## config.mk

```make
export PLATFORM = asap7
export DESIGN_NAME = muldiv_unit
export DESIGN_NICKNAME = d
export VERILOG_FILES = /design/src/rtl/muldiv_unit.sv
export SDC_FILE = /design/constraint.sdc
export NUM_CORES = 1
export LEC_CHECK = 0
export ABC_AREA = 1
export ABC_CLOCK_PERIOD_IN_PS = 870
export BUFFER_PORTS_ARGS = -buffer_cell BUFx2_ASAP7_75t_R
export CAP_MARGIN = 20
export CORE_ASPECT_RATIO = 2
export CORE_UTILIZATION = 45
export CORNER = BC
export CTS_BUF_LIST = BUFx4_ASAP7_75t_R BUFx8_ASAP7_75t_R
export CTS_CLUSTER_DIAMETER = 40
export DETAILED_ROUTE_END_ITERATION = 8
export SETUP_SLACK_MARGIN = 15.0
export SYNTH_ARGS = -nofsm -noshare
export SYNTH_HDL_FRONTEND = slang
export SYNTH_SLANG_ARGS = --single-unit
```

## constraint.sdc

```tcl
# times in ps, capacitances in fF
create_clock -name clk_cpu -period 870 [get_ports clk_cpu]
set_input_delay 130.5 -clock clk_cpu [delete_from_list [all_inputs] [get_ports clk_cpu]]
set_output_delay 130.5 -clock clk_cpu [all_outputs]
set_load 0.5 [all_outputs]
```

## src/rtl/muldiv_unit.sv

```systemverilog
// muldiv_unit: iterative 32-step shift-add multiplier / restoring divider owning the HI/LO pair
module muldiv_unit #(
  parameter int XLEN = 32
) (
  input  logic              clk_cpu,
  input  logic              reset,
  input  logic              start,
  input  logic [2:0]        op,
  input  logic [XLEN-1:0]   src_rs,
  input  logic [XLEN-1:0]   src_rt,
  input  logic              flush,
  output logic              busy,
  output logic              done,
  output logic              dbz,
  output logic [2*XLEN-1:0] hilo_q
);
  typedef enum logic [1:0] {IDLE, CALC, FIX} state_t;
  state_t state, state_nx;
  logic [5:0] cnt;
  logic [XLEN-1:0] a, b, hi, lo;
  logic [2*XLEN-1:0] acc, acc_nx, prod;
  logic is_div, neg_q, neg_r;
  logic idle_ok, go, rs_neg, rt_neg, ge, dbz_now;
  logic [XLEN-1:0] abs_rs, abs_rt, diff, quo, rem, fix_hi, fix_lo;
  logic [XLEN:0] msum, rem_sh;
  assign idle_ok = state == IDLE && start && !flush;
  assign go      = idle_ok && !op[2];
  assign rs_neg  = !op[0] && src_rs[XLEN-1];
  assign rt_neg  = !op[0] && src_rt[XLEN-1];
  assign abs_rs  = rs_neg ? -src_rs : src_rs;
  assign abs_rt  = rt_neg ? -src_rt : src_rt;
  // Multiply keeps the multiplier in acc's low half and shifts the sum in from the top
  assign msum    = {1'b0, acc[2*XLEN-1:XLEN]} + {1'b0, acc[0] ? a : {XLEN{1'b0}}};
  assign rem_sh  = acc[2*XLEN-1:XLEN-1];
  assign ge      = rem_sh >= {1'b0, b};
  assign diff    = rem_sh[XLEN-1:0] - b;
  assign acc_nx  = is_div ? {ge ? diff : rem_sh[XLEN-1:0], acc[XLEN-2:0], ge}
                          : {msum, acc[XLEN-1:1]};
  assign prod    = neg_q ? -acc : acc;
  assign quo     = neg_q ? -acc[XLEN-1:0] : acc[XLEN-1:0];
  assign rem     = neg_r ? -acc[2*XLEN-1:XLEN] : acc[2*XLEN-1:XLEN];
  assign dbz_now = is_div && b == '0;
  // Negating the stored magnitude recovers the raw dividend for the divide-by-zero HI value
  assign fix_hi  = dbz_now ? (neg_r ? -a : a) : is_div ? rem : prod[2*XLEN-1:XLEN];
  assign fix_lo  = dbz_now ? {XLEN{1'b1}} : is_div ? quo : prod[XLEN-1:0];
  assign busy    = state != IDLE;
  assign hilo_q  = {hi, lo};
  always_comb begin
    state_nx = state;
    if (state == IDLE) state_nx = go ? CALC : IDLE;
    else if (flush) state_nx = IDLE;
    else if (state == CALC) state_nx = cnt == 6'd31 ? FIX : CALC;
    else state_nx = IDLE;
  end
  always_ff @(posedge clk_cpu or negedge reset)
    if (!reset) state <= IDLE;
    else state <= state_nx;
  always_ff @(posedge clk_cpu or negedge reset) begin
    if (!reset) begin
      cnt    <= '0;
      a      <= '0;
      b      <= '0;
      acc    <= '0;
      hi     <= '0;
      lo     <= '0;
      is_div <= 1'b0;
      neg_q  <= 1'b0;
      neg_r  <= 1'b0;
      done   <= 1'b0;
      dbz    <= 1'b0;
    end else begin
      done <= state == FIX && !flush;
      dbz  <= state == FIX && !flush && dbz_now;
      if (go) begin
        a      <= abs_rs;
        b      <= abs_rt;
        acc    <= {{XLEN{1'b0}}, op[1] ? abs_rs : abs_rt};
        is_div <= op[1];
        neg_q  <= rs_neg ^ rt_neg;
        neg_r  <= rs_neg;
        cnt    <= '0;
      end
      if (idle_ok && op == 3'd4) hi <= src_rs;
      if (idle_ok && op == 3'd5) lo <= src_rs;
      if (state == CALC) begin
        acc <= acc_nx;
        cnt <= cnt + 6'd1;
      end
      if (state == FIX && !flush) begin
        hi <= fix_hi;
        lo <= fix_lo;
      end
    end
  end
endmodule
```

Word-level counts from Yosys, hierarchy flattened
Index checks and enable logic that the tools add are counted.
{"block": "op_classes", "addsub": 9, "magnitude_cmp": 1, "eq_ne": 5, "muxes": 27, "n_bitwise": 1, "n_reduce_logical": 19}
{"operator": "two-way mux 32 bit", "count": 16}
{"operator": "two-way mux 64 bit", "count": 4}
{"operator": "negator 32 bit", "count": 5}
{"operator": "negator 64 bit", "count": 1}
{"operator": "adder 32 x 32 -> 33 bit", "count": 1}
{"operator": ">= comparator 33 x 32 -> 1 bit", "count": 1}
{"operator": "logical NOT 32 bit", "count": 1}
{"operator": "subtractor 32 bit", "count": 1}
{"operator": "two-way mux 6 bit", "count": 2}
{"operator": "logical AND 1 bit", "count": 10}
{"operator": "two-way mux 2 bit", "count": 4}
{"operator": "nonzero test 2 bit", "count": 4}
{"operator": "adder 6 x 1 -> 6 bit, second input constant", "count": 1}
{"operator": "== test 3 bit, second input constant", "count": 2}
{"operator": "== test 6 x 5 -> 1 bit, second input constant", "count": 1}
{"operator": "logical NOT 1 bit", "count": 3}
{"operator": "== test 2 x 1 -> 1 bit, second input constant", "count": 1}
{"operator": "== test 2 bit, second input constant", "count": 1}
{"operator": "logical NOT 2 bit", "count": 1}
{"operator": "two-way mux 1 bit", "count": 1}
{"operator": "bitwise XOR 1 bit", "count": 1}
{"block": "word_totals", "register_bits": 205, "in_bits": 71, "word_cells": 74}

Logic depth before layout (Yosys ltp)
Gate-level depths: netlist of the first run.
{"block": "depth", "word_depth": 6, "ltp_mapped": 16, "mapped_depth_nobuf": 15}

Worst setup path after synthesis of the first run
OpenSTA, ideal clock, no wires.
{"block": "synth_path", "path_type": "input to register", "startpoint": "input op[0]", "endpoint": "register acc[24]", "setup_time_ps": 15.0, "arrival_time_ps": 318.5, "t_required_ps": 855.0, "setup_slack_ps": 536.6, "stages": 9, "path_buffers": 1, "path_cell_list": "BUFx2 > NOR2x1 > INVx1 > AO21x1 > NAND3x1 > XNOR2x2 > NAND2x1 > NAND2x1 > AOI21x1"}
{"block": "synth_via", "elab_chain_len": 6, "word_cells_on_any_way": 8}
{"item": "from (decl)", "line": "8", "text": "input logic [2:0] op,"}
{"item": "logical NOT 1 bit *", "line": "28, 29"}
{"item": "logical AND 1 bit (on tied branches)", "line": "29, 28"}
{"item": "two-way mux 32 bit (on tied branches)", "line": "31, 30"}
{"item": "two-way mux 32 bit *", "line": "77", "text": "acc <= {{XLEN{1'b0}}, op[1] ? abs_rs : abs_rt};"}
{"item": "two-way mux 64 bit *", "line": "74", "text": "if (go) begin"}
{"item": "two-way mux 64 bit *", "line": "85", "text": "if (state == CALC) begin"}
{"item": "to (signal assigned)", "line": "77"}
{"item": "to (signal assigned)", "line": "86", "text": "acc <= acc_nx;"}
{"item": "to (decl)", "line": "21", "text": "logic [2*XLEN-1:0] acc, acc_nx, prod;"}
Mark *: on every way between the ends. The rest lies on a longest branch, timed or not. The select of a mux whose other input is x is not followed.
A chain may end at the register's enable or synchronous reset.

Worst setup path in the final report of the first run
{"block": "layout_path", "startpoint": "register state[1]", "endpoint": "register acc[18]"}
{"block": "layout_via", "elab_chain_len": 5, "word_cells_on_any_way": 7}
{"item": "from (decl)", "line": "18", "text": "state_t state, state_nx;"}
{"item": "from (signal assigned)", "line": "57", "text": "else state <= state_nx;"}
{"item": "logical NOT 2 bit", "line": "26", "text": "assign idle_ok = state == IDLE && start && !flush;"}
{"item": "logical AND 1 bit (2 in a row)", "line": "26"}
{"item": "logical AND 1 bit", "line": "27", "text": "assign go = idle_ok && !op[2];"}
{"item": "nonzero test 2 bit (no source line)"}
Parallel ways exist; a longest one is shown, timed or not.

==> out/results.ini, run 1 <==
[drt]
vias=29690
post_drt_wl_per_cell_microns=3.35
antenna_left=0
m2_length_microns=3420
drc=0
via_per_inst=7.98
first_pass_iters=6
totalWireLength_microns=12400
wl_m3_microns=6860
drt_iter0_markers=643
m4_length_microns=836
top_layer=M7

[floorplanning]
num_rows=147
die_y_microns=42.0
core_region_area_sq_um=791
fp.dieArea_sq_um=924
start_util=0.455
io-pin-count=138
dieWidth_microns=22.0

[cells_and_area]
drive_gt1_frac=0.216
syn_to_final_growth_pct=6.00
diodes=0
fillers=4493
multiInputGateArea_sq_um=247
finalNetCount=3481
regArea_sq_um=77.7

[clocking]
root_buffer=BUFx8
numClockSinks=205
clock_latency_ps=66
clk_pin_slew_worst_paths_ps=14
htreeDepth=1
cts_buffer_depth=3
holdBufCountCts=0
post_cts.repair.setup_buffers=0
cts_tree=built
post_cts_resized=0
cts_inserted_buffers=24

[run]
drv_cap=0

[global_routing]
grt_pass1_wl_microns=17400
overflow=0
grt_pass1_vias=27149
grt_use_total=0.159
grt_max_degree=91

[logic_synthesis]
synth.avg_cell_area_sq_um=0.113
syn_area_sq_um=360
ys_seq_elements=205
yosysSeqAreaShare=0.216
ys_warn_count=1
synth_top_area_share=0.216
synth_cells=3192
yosys.area.top_type=DFFASRHQNx1
yosys-top-cells-area=DFFASRHQNx1, OAI21x1, AOI21x1, AO21x1, NOR2x1
synth_cell_types=44

[timing]
finalSetupTns_ps=0
fin_crit_ps=492
hold_viol=0
finalWorstSetupSlack_ps=378
rsz0062_at_grt=no
finalClockSkew_ps=5.00
finalSetupViolations=0
worstMarginPinSlew_ps=277
max_freq_mhz=2030
slew_violations=0
slew_headroom=0.135
timing.final.crit_share=0.565

[critical_path]
critPathLaunchType=flop
crit_chain=INVx1 > NOR2x1 > BUFx3 > NOR2x2 > BUFx3 > INVx1 > BUFx3 > AND2x2 > AOI22x1
crit_path_top_delay_cell=INVx1
cp.required_ps=920
arrival_ps=542
max_stage_delay_ps=75
endpoint_kind=flop
cp_max_fo=56
criticalPathCategory=flop to flop
path_delay_family=buffers and inverters
cp_num_buf_inv=5
path_common_cell=BUFx3

[placed_design]
gp_congestion=0.661
dpl.hpwl_microns=10400
dp_slack_ps=381
io_buffers=137

[pwr]
ir_drop_mv=2.54
power_density_nw_per_um2=8360
leakagePower_uw=0.217

[outcome]
status=complete, no violations

[min_path]
hold_path_class=flop to flop

## registers in the layout, summed over array words and instances (netlist names), 2 cells and up
signal  flops
state       2
lo         32
cnt         6
hi         32
b          32
acc        64
a          32
## metrics by stage
stage,utilization,instance area [sq um],total power [uW],std cells,hold slack (ps)
5_1_grt,0.483,382,3270,3720,39.5
3_3_place_gp,0.474,375,2830,3675,37.0
3_5_place_dp,0.474,375,2840,3675,38.2
2_1_floorplan,-,369,2520,3396,35.9
4_1_cts,0.482,381,3160,3719,39.0
6_report,0.483,382,3190,3720,39.5
## worst reg2reg max path, stage by stage, from the launching register on
cell and delay, ps:
DFFASRHQNx1 49, INVx1 53, NOR2x1 36, BUFx3 48
NOR2x2 35, BUFx3 46, INVx1 102, BUFx3 49
AND2x2 50, AOI22x1 10
## Yosys cell counts (all sizes together)
master,instances
INV,460
NOR2,354
AO21,345
NAND2,325
OAI21,287
AOI21,263
DFFASRHQN,205
AND2,198
BUF,172
XOR2,117
AND3,114
OA21,97
NAND3,51
XNOR2,41
AOI22,33
AND4,29
OA22,21
OR2,14
NOR3,13
OR4,11
OR3,8
AOI211,6
AND5,5
OA211,4
OAI22,4
AO32,3
MAJ,3
OR5,3
AO221,2
FA,2
AO31,1
TIEHI,1
## cell usage in the layout, fill, tap and decap left out, types with 6 or more instances in the layout
cell type | netlist | layout
XNOR2x1 | 10 | 10
NAND2x2 | 21 | 21
OR3x1 | 8 | 8
XNOR2x2 | 31 | 31
OA21x2 | 97 | 97
OR2x2 | 14 | 14
OR4x1 | 11 | 11
INVx1 | 446 | 443
INVx2 | 10 | 16
DFFASRHQNx1 | 205 | 205
NOR2x1 | 342 | 341
OAI21x1 | 287 | 287
OA22x2 | 21 | 21
AOI21x1 | 263 | 263
BUFx3 | 9 | 17
NAND2x1 | 304 | 304
NOR3x1 | 13 | 13
AOI211x1 | 6 | 6
NAND3x1 | 51 | 51
AND3x1 | 113 | 112
AND2x2 | 197 | 197
BUFx4 | 0 | 8
XOR2x2 | 117 | 117
AND4x1 | 29 | 29
BUFx8 | 0 | 30
NOR2x2 | 12 | 13
TIEHIx1 | 1 | 205
AO21x1 | 345 | 345
AOI22x1 | 33 | 33
BUFx2 | 135 | 136
## power by group
part	switching, uW	internal, uW	total (uW)	leakage (uW)
sequential	228	446	675	0.0238
combinational	1320	879	2200	0.188
clock	144	178	322	0.00546
## logic make-up after synthesis
kind of cell             after synthesis  share of synthesized area
adder cells (fa/ha/maj)                5                    0.00223
other                                  1                   0.000121
AO/OA/AOI/OAI                       1066                      0.320
flip-flops                           205                      0.216
XOR/XNOR                             158                     0.0708
buffers and inverters                632                     0.0976
AND/OR/NAND/NOR                     1125                      0.294
## worst paths after layout
path                               start       to  slack, ps  cells after the start
worst max-delay path            state[1]  acc[18]        378                      9
worst min-delay path               lo[3]    lo[3]         39                      1
worst max register to register  state[1]  acc[18]        378                      9
worst min register to register     lo[3]    lo[3]         39                      1
max in group asynchronous          reset    a[24]        629                      2
min in group asynchronous          reset   cnt[1]         70                      1
## layer usage
layer,vias to the layer above,global-route usage
M1,10605,-
M2,16724,0.269
M3,1943,0.372
M4,392,0.0187
M5,13,0.100
M6,13,0
M7,-,0.00832
## final cells by class
| cell class | count | area share |
|---|---|---|
| Clock inverter | 7 | 0.00137 |
| Tie cell | 205 | 0.0235 |
| Inverter | 460 | 0.0536 |
| Tap cell | 294 | 0.0225 |
| Sequential cell | 205 | 0.204 |
| Clock buffer | 37 | 0.0156 |
| Timing Repair Buffer | 158 | 0.0321 |
| Multi-Input combinational cell | 2354 | 0.648 |
No activity file was read; power rests on OpenSTA's default activity.
==> run 2, diff against run 1 <==
- ABC_CLOCK_PERIOD_IN_PS: 870 -> 460
- clock period: 870 -> 460 ps (I/O delays scaled with it)
==> out/results.ini, run 2 (synthesis gave the netlist of run 1 again) <==
[timing]
max_freq_mhz=2660  ; was 2030 MHz
finalClockSkew_ps=5.35  ; was 5.00 ps
fin_crit_ps=376  ; was 492 ps
finalSetupTns_ps=0  ; unchanged
slew_violations=0  ; unchanged
timing.final.crit_share=0.817  ; was 0.565
hold_viol=0  ; unchanged
slew_headroom=0.469  ; was 0.135
fin_hold_ws_ps=19.1  ; was 39.5 ps
finalSetupViolations=0  ; unchanged
worstMarginPinSlew_ps=170  ; was 277 ps
rsz0062_at_grt=no  ; unchanged

[drt]
totalWireLength_microns=12800  ; was 12,400 microns
via_per_inst=7.94  ; was 7.98
post_drt_wl_per_cell_microns=3.39  ; was 3.35 microns
first_pass_iters=5  ; was 6
m2_length_microns=3450  ; was 3420 microns
m4_length_microns=786  ; was 836 microns
antenna_left=0  ; unchanged
drt_iter0_markers=510  ; was 643
drc=0  ; unchanged
wl_m3_microns=6960  ; was 6860 microns
top_layer=M7  ; unchanged
vias=29816  ; was 29.7k

[critical_path]
r2r_cells=7  ; was 9
crit_path_top_delay_cell=NOR2x1  ; was INVx1
path_common_cell=INVx1  ; was BUFx3
endpoint_kind=flop  ; unchanged
critPathLaunchType=flop  ; unchanged
cp.required_ps=510  ; was 920 ps
r2r_setup_slack_ps=84  ; was 378 ps
criticalPathCategory=flop to flop  ; unchanged
cp_max_fo=43  ; was 56
r2r-start=state[1]  ; unchanged
arrival_ps=426  ; was 542 ps
rr_endpoint=acc[22]  ; was acc[18]
worstSetupStartpoint=state[1]  ; unchanged
max_stage_delay_ps=63  ; was 75 ps
crit_chain=INVx1 > NOR2x1 > NOR2x2 > INVx1 > BUFx3 > AND2x2 > AOI21x1  ; was INVx1 > NOR2x1 > BUFx3 > NOR2x2 > BUFx3 > INVx1 > BUFx3 > AND2x2 > AOI22x1

[pwr]
ir_drop_mv=7.01  ; was 2.54 mV
leakagePower_uw=0.220  ; was 0.217 uW
power_uw=6060  ; was 3190 uW
power_density_nw_per_um2=15700  ; was 8360 nW/um^2

[cells_and_area]
layout_common_cells=INVx1, AO21x1, NOR2x1  ; unchanged
finalNetCount=3517  ; was 3,481
diodes=0  ; unchanged
syn_to_final_growth_pct=6.86  ; was 6.00%
largest-register=acc  ; unchanged
regArea_sq_um=77.7  ; unchanged
layout_commonest_cell=INVx1  ; unchanged
fillers=4458  ; was 4,493
largest_register_ffs=64  ; unchanged
multiInputGateArea_sq_um=247  ; unchanged
drive_gt1_frac=0.225  ; was 0.216

[clocking]
clock_latency_ps=68  ; was 66 ps
post_cts_resized=0  ; unchanged
numClockSinks=205  ; unchanged
clk_pin_slew_worst_paths_ps=12  ; was 14 ps
root_buffer=BUFx8  ; unchanged
cts_tree=built  ; unchanged
post_cts.repair.setup_buffers=0  ; unchanged
htreeDepth=1  ; unchanged
cts_inserted_buffers=25  ; was 24
cts_buffer_depth=3  ; unchanged
holdBufCountCts=0  ; unchanged

[global_routing]
grt_max_degree=50  ; was 91
overflow=0  ; unchanged
grt_pass1_vias=27090  ; about the same
grt_use_total=0.163  ; was 0.159
grt_pass1_wl_microns=17800  ; was 17,400 microns

[floorplanning]
core_region_area_sq_um=791  ; unchanged
die_y_microns=42.0  ; unchanged
start_util=0.455  ; unchanged
dieWidth_microns=22.0  ; unchanged
num_rows=147  ; unchanged
fp.dieArea_sq_um=924  ; unchanged
io-pin-count=138  ; unchanged

[placed_design]
gp_congestion=0.687  ; was 0.661
dpl.hpwl_microns=10800  ; was 10,400 microns
io_buffers=137  ; unchanged

[run]
drv_cap=0  ; unchanged

[outcome]
status=complete, no violations  ; unchanged

[min_path]
hold_path_class=primary input to asynchronous set/reset pin  ; was flop to flop

-- run 2: cell types whose count changed in the layout (fill, tap and decap cells not counted) --
| cell | delta |
|---|---|
| BUFx3 | +29 |
| BUFx6f | +7 |
| BUFx8 | -2 |
| BUFx4 | -2 |
| BUFx16f | -1 |
| INVx2 | +3 |
| INVx3 | +3 |
-- run 2: worst max-delay path, delay by kind of cell (launching register included) --
family | cells | cell delay (ps)
DFF | 1 | 47
AOI/OAI and AO/OA | 1 | 8
buffers and inverters | 3 | 96
and+or+nand+nor | 3 | 160
-- run 2: how the worst max path moves through the flow --
stage,end,slack [ps],cells after the start
after floorplan,acc[59],158,15
final,acc[22],84,7
after detailed placement,acc[33],94,9
after global routing,acc[22],84,7
after CTS,acc[20],104,7
after global placement,acc[33],94,9
-- run 2: stage by stage --
step	instances	util	instance area (sq um)	setup slack (ps)
5_1_grt	3757	0.487	385	83.7
6_report	3757	0.487	385	84.2
3_5_place_dp	3711	0.479	379	94.5
3_3_place_gp	3711	0.479	379	94.3
2_1_floorplan	3396	-	369	158
4_1_cts	3757	0.487	385	104
-- run 2: metal layers --
metal | up-vias | global-route usage
M7 | - | 0.00748
M6 | 12 | 0.000204
M5 | 12 | 0.118
M4 | 411 | 0.0161
M3 | 1933 | 0.379
M2 | 16767 | 0.270
M1 | 10681 | -
-- run 2: cell type report --
type                            count  share of cell area
Clock buffer                       33              0.0141
Clock inverter                     13             0.00239
Inverter                          460              0.0531
Multi-Input combinational cell   2354               0.643
Sequential cell                   205               0.202
Tap cell                          294              0.0223
Tie cell                          205              0.0233
Timing Repair Buffer              193              0.0403
-- run 2: where the power goes --
part           switching (uW)  internal (uW)
clock                     279            312
combinational            2550           1660
sequential                412            844
==> run 3, diff against run 2 <==
- ABC_AREA: 1 -> 0
- ABC_CLOCK_PERIOD_IN_PS: 460 -> 390
- clock period: 460 -> 390 ps (I/O delays scaled with it)
==> out/results.ini, run 3 <==
[logic_synthesis]
yosys.area.top_type=DFFASRHQNx1  ; unchanged
synth_common_cells=AO21x1, XNOR2x2, BUFx2  ; was INVx1, AO21x1, NOR2x1
synthFlopType=DFFASRHQNx1  ; unchanged
syn_area_sq_um=309  ; was 360 sq um
ys_seq_elements=205  ; unchanged
yosys-top-cells-area=DFFASRHQNx1, XNOR2x2, AO21x1, AND2x2, OA21x2  ; was DFFASRHQNx1, OAI21x1, AOI21x1, AO21x1, NOR2x1
synth_top_area_share=0.251  ; was 0.216
yosysSeqAreaShare=0.251  ; was 0.216
synth.avg_cell_area_sq_um=0.125  ; was 0.113 sq um
synth_cell_types=42  ; was 44
ys_warn_count=1  ; unchanged
synth_cells=2483  ; was 3,192
synth.most_common_cell=AO21x1  ; was INVx1
synthArstFlopShare=1.00  ; unchanged

[critical_path]
worstSetupStartpoint=acc[0]  ; was state[1]
r2r_cells=12  ; was 7
arrival_ps=435  ; was 426 ps
crit_path_top_delay_cell=DFFASRHQNx1  ; was NOR2x1
crit_end=acc[57]  ; was acc[22]
critPathLaunchType=flop  ; unchanged
r2r-start=acc[0]  ; was state[1]
cp.required_ps=443  ; was 510 ps
criticalPathCategory=flop to flop  ; unchanged
critical_path_depth=12  ; was 7
endpoint_kind=flop  ; unchanged
max_stage_delay_ps=52  ; was 63 ps
rr_endpoint=acc[57]  ; was acc[22]
cp_max_fo=62  ; was 43
cp_num_buf_inv=1  ; was 3
path_delay_family=simple AND/OR/NAND/NOR gates  ; unchanged
crit_chain=BUFx24 > NOR2x2 > XNOR2x2 > AO32x1 > AOI21x1 > AND3x1 > AND5x1 > NOR2x1 > AO21x1 > XOR2x2 > AND2x2 > OA31x2  ; was INVx1 > NOR2x1 > NOR2x2 > INVx1 > BUFx3 > AND2x2 > AOI21x1
r2r_setup_slack_ps=8  ; was 84 ps

[pwr]
leakagePower_uw=0.213  ; was 0.220 uW
power_density_nw_per_um2=19700  ; was 15,700 nW/um^2
ir_drop_mv=5.51  ; was 7.01 mV

[cells_and_area]
final_core_util=0.498  ; was 0.487
drive_gt1_frac=0.425  ; was 0.225
largest-register=acc  ; unchanged
regArea_sq_um=77.7  ; unchanged
fillers=3780  ; was 4,458
layout_commonest_cell=AO21x1  ; was INVx1
stdcell_count=3060  ; was 3,757
multiInputGateArea_sq_um=209  ; was 247 sq um
layout_common_cells=AO21x1, XNOR2x2, DFFASRHQNx1, TIEHIx1, AND2x2  ; was INVx1, AO21x1, NOR2x1
finalNetCount=2841  ; was 3,517
syn_to_final_growth_pct=10.0  ; was 6.86%
diodes=0  ; unchanged
largest_register_ffs=64  ; unchanged

[outcome]
status=complete, no violations  ; unchanged

[clocking]
root_buffer=BUFx8  ; unchanged
clk_pin_slew_worst_paths_ps=13  ; was 12 ps
cts_inserted_buffers=25  ; unchanged
htreeDepth=1  ; unchanged
cts_buffer_depth=3  ; unchanged
numClockSinks=205  ; unchanged
clock_latency_ps=67  ; was 68 ps
cts_tree=built  ; unchanged

[timing]
rsz0062_at_grt=no  ; unchanged
slew_violations=0  ; unchanged
hold_viol=0  ; unchanged
fin_crit_ps=382  ; was 376 ps
finalSetupViolations=0  ; unchanged
timing.final.crit_share=0.979  ; was 0.817
slew_headroom=0.355  ; was 0.469
max_freq_mhz=2620  ; was 2660 MHz
finalClockSkew_ps=4.58  ; was 5.35 ps
fin_hold_ws_ps=9.62  ; was 19.1 ps
worstMarginPinSlew_ps=206  ; was 170 ps
finalWorstSetupSlack_ps=8.08  ; was 84.2 ps

[min_path]
hold_path_class=primary input to flop  ; was primary input to asynchronous set/reset pin

[global_routing]
grt_max_degree=70  ; was 50
grt_pass1_vias=21675  ; was 27.1k
grt_pass1_wl_microns=14300  ; was 17,800 microns
grt_use_total=0.147  ; was 0.163
overflow=0  ; unchanged

[drt]
drc=0  ; unchanged
first_pass_iters=5  ; unchanged
m4_length_microns=960  ; was 786 microns
m2_length_microns=3480  ; was 3450 microns
totalWireLength_microns=10100  ; was 12,800 microns
antenna_left=0  ; unchanged
drt_iter0_markers=830  ; was 510
wl_m3_microns=5360  ; was 6960 microns
via_per_inst=8.34  ; was 7.94
vias=25513  ; was 29.8k
post_drt_wl_per_cell_microns=3.31  ; was 3.39 microns

[floorplanning]
core_region_area_sq_um=683  ; was 791 sq um
fp.dieArea_sq_um=802  ; was 924 sq um
die_y_microns=39.1  ; was 42.0 microns
num_rows=137  ; was 147
io-pin-count=138  ; unchanged
dieWidth_microns=20.5  ; was 22.0 microns
start_util=0.453  ; was 0.455

[placed_design]
gp_congestion=0.640  ; was 0.687
io_buffers=137  ; unchanged
dp_cells=3012  ; was 3,711
dp_slack_ps=16.7  ; was 94.5 ps
dpl.hpwl_microns=7970  ; was 10,800 microns

[run]
drv_cap=0  ; unchanged

==> run 3: cell types whose count changed after synthesis, sizes merged, moves of 105 or more <==
| cell | previous run | this run |
|---|---|---|
| INV | 460 | 167 |
| NOR2 | 354 | 111 |
| OAI21 | 287 | 53 |
| XNOR2 | 41 | 228 |
| AOI21 | 263 | 79 |
| NAND2 | 325 | 157 |
| AO21 | 345 | 240 |
==> run 3: logic make-up after synthesis <==
| kind of cell | synth area share |
|---|---|
| buf+inv | 0.0733 |
| flops | 0.251 |
| compound gates | 0.274 |
| simple gates | 0.232 |
| fa+ha+maj | 0.0187 |
| xor+xnor | 0.150 |
| other cells | 0.000141 |
==> run 3: worst min-delay path by stage <==
stage                     startpoint       end  cells past startpoint
after global placement         lo[6]     lo[6]                      1
after floorplan               lo[10]    lo[10]                      1
after CTS                      flush  state[1]                      3
after detailed placement       lo[9]     lo[9]                      1
after global routing           flush  state[1]                      3
final                          flush  state[1]                      3
==> run 3: tightest hold or removal path, cell delays in order <==
cell    delay (ps)
BUFx2           13
INVx1            5
AND4x1          12
==> run 3: final cells by class <==
class	count	share of cell area
Clock buffer	37	0.0188
Inverter	167	0.0216
Sequential cell	205	0.228
Tap cell	274	0.0235
Tie cell	205	0.0264
Multi-Input combinational cell	1900	0.614
Clock inverter	8	0.00236
Timing Repair Buffer	264	0.0648
==> run 3: what timing repair did <==
| item | 4_1_cts | 5_1_grt |
|---|---|---|
| endpoints found under the hold margin | 1 | 0 |
| hold buffers | 1 | 0 |
| setup endpoints to repair | 0 | 1 |
| gates resized for setup | 0 | 1 |
| setup buffers | 0 | 2 |
==> run 3: per-layer routing <==
metal	up-vias	track usage	share of wire
M2	14580	0.326	0.34
M6	4	0	0
M3	1755	0.329	0.53
M4	195	0.0238	0.095
M1	8975	-	-
M7	-	0.00207	0.0014
M5	4	0.0289	0.029
==> run 3: where the power goes <==
group / switching [uW] / internal (uW)
sequential: 362 / 1050
combinational: 2080 / 2440
clock: 330 / 430
==> run 3: per-stage QoR <==
stage | total power, uW | TNS (ps) | instance area, sq um
4_1_cts | 6640 | 0 | 340
2_1_floorplan | 5160 | -12.0 | 319
5_1_grt | 6860 | 0 | 340
6_report | 6690 | 0 | 340
3_5_place_dp | 5880 | 0 | 333
3_3_place_gp | 5870 | 0 | 333
